===== src/rtl/dac_sample_pacer.sv =====
// Buffers 32-bit bus words and plays them out as 10-bit DAC samples at a programmable rate.
// Define DAC_PACER_PACKED_EN to play two samples per word (bits [6:15], then [22:31]); the default plays one sample per word from [22:31].
module dac_sample_pacer #(
    parameter int FIFO_DEPTH = 16,
    parameter int LVL_W      = 5
) (
    input  logic             Bus2IP_Clk,
    input  logic             Bus2IP_Reset,
    input  logic [0:31]      Wr_Data,
    input  logic             Wr_Valid,
    output logic             Wr_Ready,
    input  logic             Enable,
    input  logic [0:15]      Rate_Div,
    input  logic             Underrun_Clr,
    output logic [0:9]       Sample_Data,
    output logic             Sample_Strobe,
    output logic [0:LVL_W-1] Fifo_Level,
    output logic             Underrun
);

    localparam int AW = $clog2(FIFO_DEPTH);
`ifdef DAC_PACER_PACKED_EN
    localparam int DW = 20;
`else
    localparam int DW = 10;
`endif

    typedef enum logic {HI = 1'b0, LO = 1'b1} state_t;

    state_t             state_q, state_d;
    logic [15:0]        cnt_q, cnt_d;
    logic [AW-1:0]      wr_ptr_q, wr_ptr_d;
    logic [AW-1:0]      rd_ptr_q, rd_ptr_d;
    logic [LVL_W-1:0]   level_q, level_d;
    logic [9:0]         sample_q, sample_d;
    logic               strobe_q, strobe_d;
    logic               underrun_q, underrun_d;
    logic [DW-1:0]      mem_q [FIFO_DEPTH];

    logic               full, empty, tick, push, pop;
    logic [DW-1:0]      wr_word, head;
    logic               unused_bits;

    // Only the sample fields are stored; the pad bits never reach the buffer.
`ifdef DAC_PACER_PACKED_EN
    assign wr_word     = {Wr_Data[6:15], Wr_Data[22:31]};
    assign unused_bits = ^{Wr_Data[0:5], Wr_Data[16:21]};
`else
    assign wr_word     = Wr_Data[22:31];
    assign unused_bits = ^Wr_Data[0:21];
`endif

    assign full  = (level_q == LVL_W'(FIFO_DEPTH));
    assign empty = (level_q == '0);
    assign tick  = Enable && (cnt_q == Rate_Div);
    assign push  = Wr_Valid && !full;
    assign head  = mem_q[rd_ptr_q];

    always_comb begin
        state_d    = state_q;
        sample_d   = sample_q;
        strobe_d   = 1'b0;
        pop        = 1'b0;
        underrun_d = underrun_q && !Underrun_Clr;

        if (!Enable)
            cnt_d = '0;
        else if (cnt_q == Rate_Div)
            cnt_d = '0;
        else
            cnt_d = cnt_q + 16'd1;

        // LO is only entered with a word at the head, so an LO tick never sees an empty buffer.
        if (tick) begin
            if (state_q == HI && empty) begin
                underrun_d = 1'b1;
            end else begin
`ifdef DAC_PACER_PACKED_EN
                if (state_q == HI) begin
                    sample_d = head[19:10];
                    state_d  = LO;
                end else begin
                    sample_d = head[9:0];
                    pop      = 1'b1;
                    state_d  = HI;
                end
`else
                sample_d = head[9:0];
                pop      = 1'b1;
`endif
                strobe_d = 1'b1;
            end
        end

        wr_ptr_d = push ? wr_ptr_q + AW'(1) : wr_ptr_q;
        rd_ptr_d = pop  ? rd_ptr_q + AW'(1) : rd_ptr_q;
        level_d  = level_q + LVL_W'(push) - LVL_W'(pop);
    end

    always_ff @(posedge Bus2IP_Clk) begin
        if (Bus2IP_Reset) begin
            state_q    <= HI;
            cnt_q      <= '0;
            wr_ptr_q   <= '0;
            rd_ptr_q   <= '0;
            level_q    <= '0;
            sample_q   <= '0;
            strobe_q   <= 1'b0;
            underrun_q <= 1'b0;
        end else begin
            state_q    <= state_d;
            cnt_q      <= cnt_d;
            wr_ptr_q   <= wr_ptr_d;
            rd_ptr_q   <= rd_ptr_d;
            level_q    <= level_d;
            sample_q   <= sample_d;
            strobe_q   <= strobe_d;
            underrun_q <= underrun_d;
        end
    end

    always_ff @(posedge Bus2IP_Clk) begin
        if (push && !Bus2IP_Reset)
            mem_q[wr_ptr_q] <= wr_word;
    end

    assign Wr_Ready      = !full;
    assign Sample_Data   = sample_q;
    assign Sample_Strobe = strobe_q;
    assign Fifo_Level    = level_q;
    assign Underrun      = underrun_q;

endmodule


===== config.mk =====
export PLATFORM = asap7
export DESIGN_NAME = dac_sample_pacer
export DESIGN_NICKNAME = d
export VERILOG_FILES = /design/src/rtl/dac_sample_pacer.sv
export SDC_FILE = /design/constraint.sdc
export NUM_CORES = 1
export LEC_CHECK = 0
export BUFFER_PORTS_ARGS = -buffer_cell BUFx2_ASAP7_75t_R
export CAP_MARGIN = 20
export CORE_MARGIN = 2
export CORE_UTILIZATION = 60
export CORNER = WC
export CTS_CLUSTER_DIAMETER = 30
export DETAILED_ROUTE_END_ITERATION = 12
export GPL_ROUTABILITY_DRIVEN = 0
export PLACE_DENSITY_LB_ADDON = 0.12
export SLEW_MARGIN = 30
export SYNTH_ARGS = -nofsm -noshare
export SYNTH_HDL_FRONTEND = slang
export SYNTH_SLANG_ARGS = --single-unit

===== constraint.sdc =====
# times in ps, capacitances in fF
create_clock -name Bus2IP_Clk -period 1040 [get_ports Bus2IP_Clk]
set_clock_uncertainty 15 [all_clocks]
set_input_delay 208 -clock Bus2IP_Clk [delete_from_list [all_inputs] [get_ports Bus2IP_Clk]]
set_output_delay 208 -clock Bus2IP_Clk [all_outputs]
set_load 3 [all_outputs]

# After elaboration in Yosys (flattened, before gate mapping)
# Memory sizes are Yosys's and may differ from the RTL's. A register that Yosys moved wholly into a read port is not among the register bits.
# Cells that the tools add are included.
[totals] inputBits=53 mem_count=1 mem_bits_ro=0 latchBits=0 register_bits=31 mem_bits_rw=160 word_cells=32 output_inout_bits=18
[op_classes] addsub=5 bitwise_logic=2 n_lt_le_gt_ge=0 multipliers=0 div=0 n_mux=6 shift=0 reduce_logical=10 eq_ne=2
[memory_table] memory="mem_q" depth=16 word_bits=10 read_ports=1 rd_ports_with_merged_regs=1 write_ports=1 line_no="38" source="logic [DW-1:0] mem_q [FIFO_DEPTH];"
[op_table] cell="adder 16 x 1 -> 16 bit, second input constant" count=1
[op_table] cell="equality test 16 bit" count=1
[op_table] cell="adder 4 x 1 -> 4 bit, second input constant" count=2
[op_table] cell="2-to-1 mux 1 bit" count=6
[op_table] cell="adder 5 x 1 -> 5 bit" count=1
[op_table] cell="equality test 5 bit, second input constant" count=1
[op_table] cell="zero test 5 bit" count=1
[op_table] cell="subtractor 5 x 1 -> 5 bit" count=1
[op_table] cell="logical AND 1 bit" count=4
[op_table] cell="zero test 1 bit" count=3
[op_table] cell="OR reduction 3 bit" count=1
[op_table] cell="inverter 1 bit" count=2
[op_table] cell="AND reduction 2 bit" count=1

# Longest topological paths before layout
# Gate-level depths: netlist of the first run.
[logic_depth] ltp_word=6 mapped_depth=12 ltp_nobuf=11

# Worst setup path before layout of the first run
# No wires, ideal clock.
[synth_path] path_kind="input to register" start="input Rate_Div[11] in the netlist's numbering" end="register level_q[4], in the netlist Fifo_Level[0]" n_path_buf=0 required_time_ps=996.9 arrival_time_ps=727.3 setup_slack_ps=269.6 path_stages=11 path_cell_list="XNOR2x2 OR4x1 OR5x1 XNOR2x2 OR2x2 FAx1 INVx1 OR4x1 OA21x2 XNOR2x2 AND2x2"
[synth_between] elab_chain_len=4
[synth_rtl] item="start: declaration" line_no="13" source="input logic [0:15] Rate_Div,"
[synth_rtl] item="equality test 16 bit" line_no="55" source="assign tick = Enable && (cnt_q == Rate_Div);"
[synth_rtl] item="logical AND 1 bit" line_no="55"
[synth_rtl] item="2-to-1 mux 1 bit"
[synth_rtl] item="subtractor 5 x 1 -> 5 bit" line_no="97" source="level_d = level_q + LVL_W'(push) - LVL_W'(pop);"
[synth_rtl] item="end signal: assignment" line_no="115" source="level_q <= level_d;"
[synth_rtl] item="end: declaration" line_no="34" source="logic [LVL_W-1:0] level_q, level_d;"
# No other way between the ends.
# A chain may end at the register's enable or synchronous reset.

# Final worst setup path of the first run
[layout_path] start="register cnt_q[12]" end="register level_q[4], in the netlist Fifo_Level[0]"
[layout_between] elab_chain_len=4
[layout_rtl] item="start: declaration" line_no="31" source="logic [15:0] cnt_q, cnt_d;"
[layout_rtl] item="start signal: assignment" line_no="112" source="cnt_q <= cnt_d;"
[layout_rtl] item="equality test 16 bit" line_no="55"
[layout_rtl] item="logical AND 1 bit" line_no="55"
[layout_rtl] item="2-to-1 mux 1 bit"
[layout_rtl] item="subtractor 5 x 1 -> 5 bit" line_no="97"
# No other way between the ends.

==> results.yml, run 1 <==
sta:
  fin_crit_ps: 718
  period_share: 0.690
  setup_violations: 0
  hold_violations: 0
  rsz0062_at_grt: "false"
  drv_slew: 0
  max_freq_mhz: 1390
  tns_ps: 0
  max_slew.worst_pin.slew_ps: 191
  slew_headroom: 0.402
clocking:
  cts.clk_slew.worst_paths_ps: 23
  cts_buffer_depth: 3
  cts_buffers: 25
  clock_sinks: 201
  cts-resized-gates: 0
  postCtsSetupRepairBufs: 0
  clockRootBuffer: "BUFx4"
  clk_latency_ps: 142
  cts.htree.levels: 1
  tritoncts: "built"
  cts_hold_buffers: 0
synthesis:
  synth_warnings: 1
  synth_top_area_cell: "DFFHQNx1"
  ys_async_sr_fraction: 0
  synthesis.nets: 1170
  avgSynthCellArea_um2: 0.124
  seq_area_frac_synth: 0.423
  synth_flop_cell: "DFFHQNx1"
  synthTopCellsByArea: "DFFHQNx1 (42%), NAND2x1 (8.9%), AO21x1 (8.0%)"
  syn_inst: 1116
  ys_types: 25
  synth_top_cell_area_share: 0.423
  netlist_area_um2: 139
  ys_ff_latch: 201
grt:
  grt.overflow.total: 0
  grt_use_total: 0.0830
  grt_pass1_wl_mm: 4.06
  grt_pass1_vias: 8111
  grt_max_degree: 58
layout:
  syn2layout_area_growth_pct: 6.85
  seq_area_um2: 58.7
  instances_no_fill: 1259
  drive_above_1_share: 0.252
  multi_input_area_um2: 69.1
  fill_cells: 1216
  n_antenna_cell: 0
  nets: 1184
critical_path:
  cp.arrival_ps: 837
  endpoint_kind: "flip-flop"
  critPathLaunchType: "flip-flop"
  worstSetupStartpoint: "cnt_q[12]"
  cp_data_required_time_ps: 1160
  cp_max_fo: 12
  criticalPathCategory: "reg -> reg"
  r2r-start: "cnt_q[12]"
power:
  swShare: 0.234
  p_comb_frac: 0.161
  pwr_density_cell_nw_per_um2: 3090
  power_frac_clock: 0.329
  vdd_drop_max_mv: 1.29
  p_leak_nw: 1840
  p_int_w: 0.000349
  p_seq_frac: 0.510
  power.switching_w: 0.000107
  design_power_total_w: 0.000458
floorplan:
  die_w_um: 19.2
  core_area_um2: 225
  ioPinCount: 71
  fp.dieArea_um2: 369
  start_util: 0.618
  die_y_um: 19.2
  num_rows: 55
drt:
  wl_per_cell_um: 2.05
  wirelength_mm: 2.59
  post-route-drc-count: 0
  ant_nets: 0
  drtIter0Drc: 189
  dr.pass1.iters: 4
  vias: 9168
  vias_per_cell: 7.28
hold_path:
  worst_hold_path_type: "reg -> reg"
  worstHoldStart: "mem_q[15][7]"
flow_run:
  cap_viol_max_count: 0
outcome:
  status: "finished clean"
placed_design:
  place.port_buffers: 48
  place_inst: 1211
  post-dp-hpwl_mm: 1.65
-- power by group through the flow --
| stage | clock, W | combinational [W] | sequential, W |
|---|---|---|---|
| after floorplan | 0 | 0.0000658 | 0.000238 |
| after global placement | 0 | 0.0000724 | 0.000240 |
| after detailed placement | 0 | 0.0000730 | 0.000240 |
| after CTS | 0.000151 | 0.0000735 | 0.000234 |
| after global routing | 0.000159 | 0.0000775 | 0.000235 |
| final | 0.000150 | 0.0000737 | 0.000234 |
-- per-layer routing --
layer / global-route usage / wire, um
M2: 0.200 / 1060
M3: 0.170 / 1220
M4: 0.0169 / 237
M5: 0.0152 / 63
M6: 0 / 0
M7: 0 / 0
-- stage by stage --
stage	util	cell area, um2	setup slack, ps	hold slack, ps
2_1_floorplan	-	139	270	79.2
5_1_grt	0.660	148	303	81.2
3_5_place_dp	0.629	141	214	81.1
6_report	0.660	148	322	82.2
4_1_cts	0.658	148	322	82.3
3_3_place_gp	0.627	141	216	81.2
-- area by class of cell --
cell class	instances	share of cell area
Sequential cell	201	0.396
Inverter	111	0.0328
Tap cell	110	0.0216
Clock inverter	1	0.000492
Multi-Input combinational cell	720	0.466
Clock buffer	45	0.0429
Timing Repair Buffer	71	0.0400
-- registers in the layout, summed over array words and instances (netlist names) --
| signal | count |
|---|---|
| Sample_Strobe | 1 |
| wr_ptr_q | 4 |
| cnt_q | 16 |
| mem_q | 160 |
| Sample_Data | 10 |
| Fifo_Level | 5 |
| rd_ptr_q | 4 |
| Underrun | 1 |
-- synthesized netlist by cell type (20+ instances only) --
| cell | n |
|---|---|
| DFFHQNx1 | 201 |
| INVx1 | 111 |
| OA21x2 | 38 |
| OR3x1 | 58 |
| XNOR2x2 | 21 |
| OA211x2 | 80 |
| AO21x1 | 127 |
| NOR2x1 | 126 |
| BUFx2 | 84 |
| AND2x2 | 20 |
| AND3x1 | 52 |
| NAND2x1 | 141 |
-- worst max-delay path, cell delays in order (launching register included) --
cell      delay, ps
DFFHQNx1        106
XNOR2x2          71
OR4x1            58
OR5x1           101
AO21x1           98
NOR2x1           43
FAx1             51
INVx1            22
OR4x1            28
OA21x2           33
XNOR2x2          53
AND2x2           29
-- layout by cell type (no fill, tap or decap), drive strengths merged --
master and instances:
AND2 20, DFFHQN 201, OA211 80, AOI211 3, AND5 2, OR3 58, AO22 3, OR5 5
XNOR2 21, OA21 38, BUF 116, AO21 127, NOR3 1, OAI22 4, NOR2 126, AND4 4
AOI21 1, INV 112, OR4 16, NAND2 141, FA 1, XOR2 3, AND3 52, OR2 9
OAI21 5
-- path summary, 6_finish.rpt --
path	end	slack [ps]	cells after the start
worst max register to register	Fifo_Level[0]	322	11
worst min-delay path	mem_q[15][7]	82	2
worst min register to register	mem_q[15][7]	82	2
worst max-delay path	Fifo_Level[0]	322	11
-- kinds of logic (layout without fill, tap and decap cells) --
kind of cell	after synthesis	in the layout	synth area share
XOR/XNOR	24	24	0.0278
adder cells (fa/ha/maj)	1	1	0.00147
AND/OR/NAND/NOR	434	434	0.278
buffers and inverters	195	228	0.0792
flip-flops	201	201	0.423
AO/OA/AOI/OAI	261	261	0.191
No activity file was read; power rests on OpenSTA's default activity.
==> run 2, diff against run 1 <==
==> constraint.sdc (replaced) <==
# times in ps, capacitances in fF
create_clock -name Bus2IP_Clk -period 741 [get_ports Bus2IP_Clk]
set_clock_uncertainty 15 [all_clocks]
set_input_delay 148.2 -clock Bus2IP_Clk [delete_from_list [all_inputs] [get_ports Bus2IP_Clk]]
set_output_delay 148.2 -clock Bus2IP_Clk [all_outputs]
set_load 3 [all_outputs]
==> results.yml, run 2 (synthesis results as in run 1) <==
clocking:
  clockRootBuffer: "BUFx4"
  clk_latency_ps: 141
  cts-resized-gates: 0
  clock_sinks: 201
  cts_buffers: 26
  cts_buffer_depth: 3
  cts.htree.levels: 1
  tritoncts: "built"
  cts_hold_buffers: 0
  cts.clk_slew.worst_paths_ps: 23
  postCtsSetupRepairBufs: 0
sta:
  drv_slew: 0
  hold_violations: 0
  whs_ps: 30.4
  fin_crit_ps: 659
  layout_setup_ws_ps: 81.6
  period_share: 0.890
  tns_ps: 0
  max_slew.worst_pin.slew_ps: 213
  rsz0062_at_grt: "false"
  slew_headroom: 0.335
  max_freq_mhz: 1520
  setup_violations: 0
outcome:
  status: "finished clean"
power:
  vdd_drop_max_mv: 1.94
  pwr_density_cell_nw_per_um2: 4340
  p_leak_nw: 1820
critical_path:
  critPathCapture: "Fifo_Level[0]"
  cp_max_fo: 5
  r2r_cells: 11
  critPathLaunchType: "flip-flop"
  cp_data_required_time_ps: 847
  cp.arrival_ps: 765
  rr_endpoint: "Fifo_Level[0]"
  endpoint_kind: "flip-flop"
  r2r-start: "cnt_q[12]"
  worstSetupStartpoint: "cnt_q[12]"
  criticalPathCategory: "reg -> reg"
  rrSetupSlack_ps: 82
grt:
  grt_pass1_vias: 8184
  grt.overflow.total: 0
  grt_use_total: 0.0834
  grt_pass1_wl_mm: 4.09
  grt_max_degree: 75
layout:
  final_core_util: 0.658
  final_common_cell: "DFFHQNx1"
  fin_area_um2: 148
  syn2layout_area_growth_pct: 6.57
  drive_above_1_share: 0.254
  layout_common_cells: "DFFHQNx1 (199), NAND2x1 (141), AO21x1 (127), NOR2x1 (126), INVx1 (111)"
  nets: 1187
  regMostFlops: "mem_q"
  largest_reg_flops: 160
  n_antenna_cell: 0
drt:
  vias: 9197
  post-route-drc-count: 0
  wl_per_cell_um: 2.06
  wirelength_mm: 2.60
  drtIter0Drc: 242
  dr.pass1.iters: 2
  vias_per_cell: 7.29
  ant_nets: 0
floorplan:
  num_rows: 55
  die_w_um: 19.2
  start_util: 0.618
  die_y_um: 19.2
  ioPinCount: 71
  fp.dieArea_um2: 369
  core_area_um2: 225
placed_design:
  dpl_cell_area_um2: 141
  dp_slack_ps: 20.9
  place.port_buffers: 48
  post-dp-hpwl_mm: 1.65
flow_run:
  cap_viol_max_count: 0
hold_path:
  worst_hold_path_type: "in -> reg"
[run 2: final cells by class]
type / count / area [um2]
inverters: 111 / 4.86
clock buffers: 46 / 6.33
clock inverters: 1 / 0.102
fillers: 1230 / 76.7
flip-flops and latches: 201 / 58.7
multi-input cells: 720 / 69.1
repair buffers: 73 / 5.54
well taps: 110 / 3.21
[run 2: per-stage QoR]
step | total power (W) | std cells
after global routing | 0.000660 | 1262
after global placement | 0.000438 | 1213
after CTS | 0.000644 | 1260
final | 0.000642 | 1262
after floorplan | 0.000426 | 1116
after detailed placement | 0.000439 | 1213
[run 2: worst min-delay path by stage]
stage	depth (start not counted)	slack (ps)	endpoint	start
2_1_floorplan	2	79	mem_q[11][7]	mem_q[11][7]
3_3_place_gp	2	81	mem_q[15][7]	mem_q[15][7]
3_5_place_dp	2	81	mem_q[3][7]	mem_q[3][7]
4_1_cts	3	27	Underrun	Underrun_Clr
5_1_grt	3	20	Underrun	Underrun_Clr
6_report	3	30	Underrun	Underrun_Clr
[run 2: worst max-delay path, stage by stage (launching register included)]
cell and delay, ps:
DFFHQNx1 106, XNOR2x2 71, OR4x1 67, OR5x1 74, XNOR2x2 47, OR2x2 38
FAx1 37, INVx1 21, OR4x1 60, OA21x2 31, XNOR2x2 43, AND2x2 28
[run 2: where the power goes]
part | total [W] | switching, W | internal, W
clock network | 0.000210 | 0.0000887 | 0.000122
logic | 0.000104 | 0.0000397 | 0.0000629
registers | 0.000328 | 0.0000223 | 0.000305
[run 2: metal layers]
metal	routed length, um	GRT usage	up-vias
M7	0	0	-
M6	0	0	0
M5	58	0.0152	0
M4	218	0.0161	53
M3	1240	0.170	429
M2	1090	0.202	4990
M1	-	-	3725
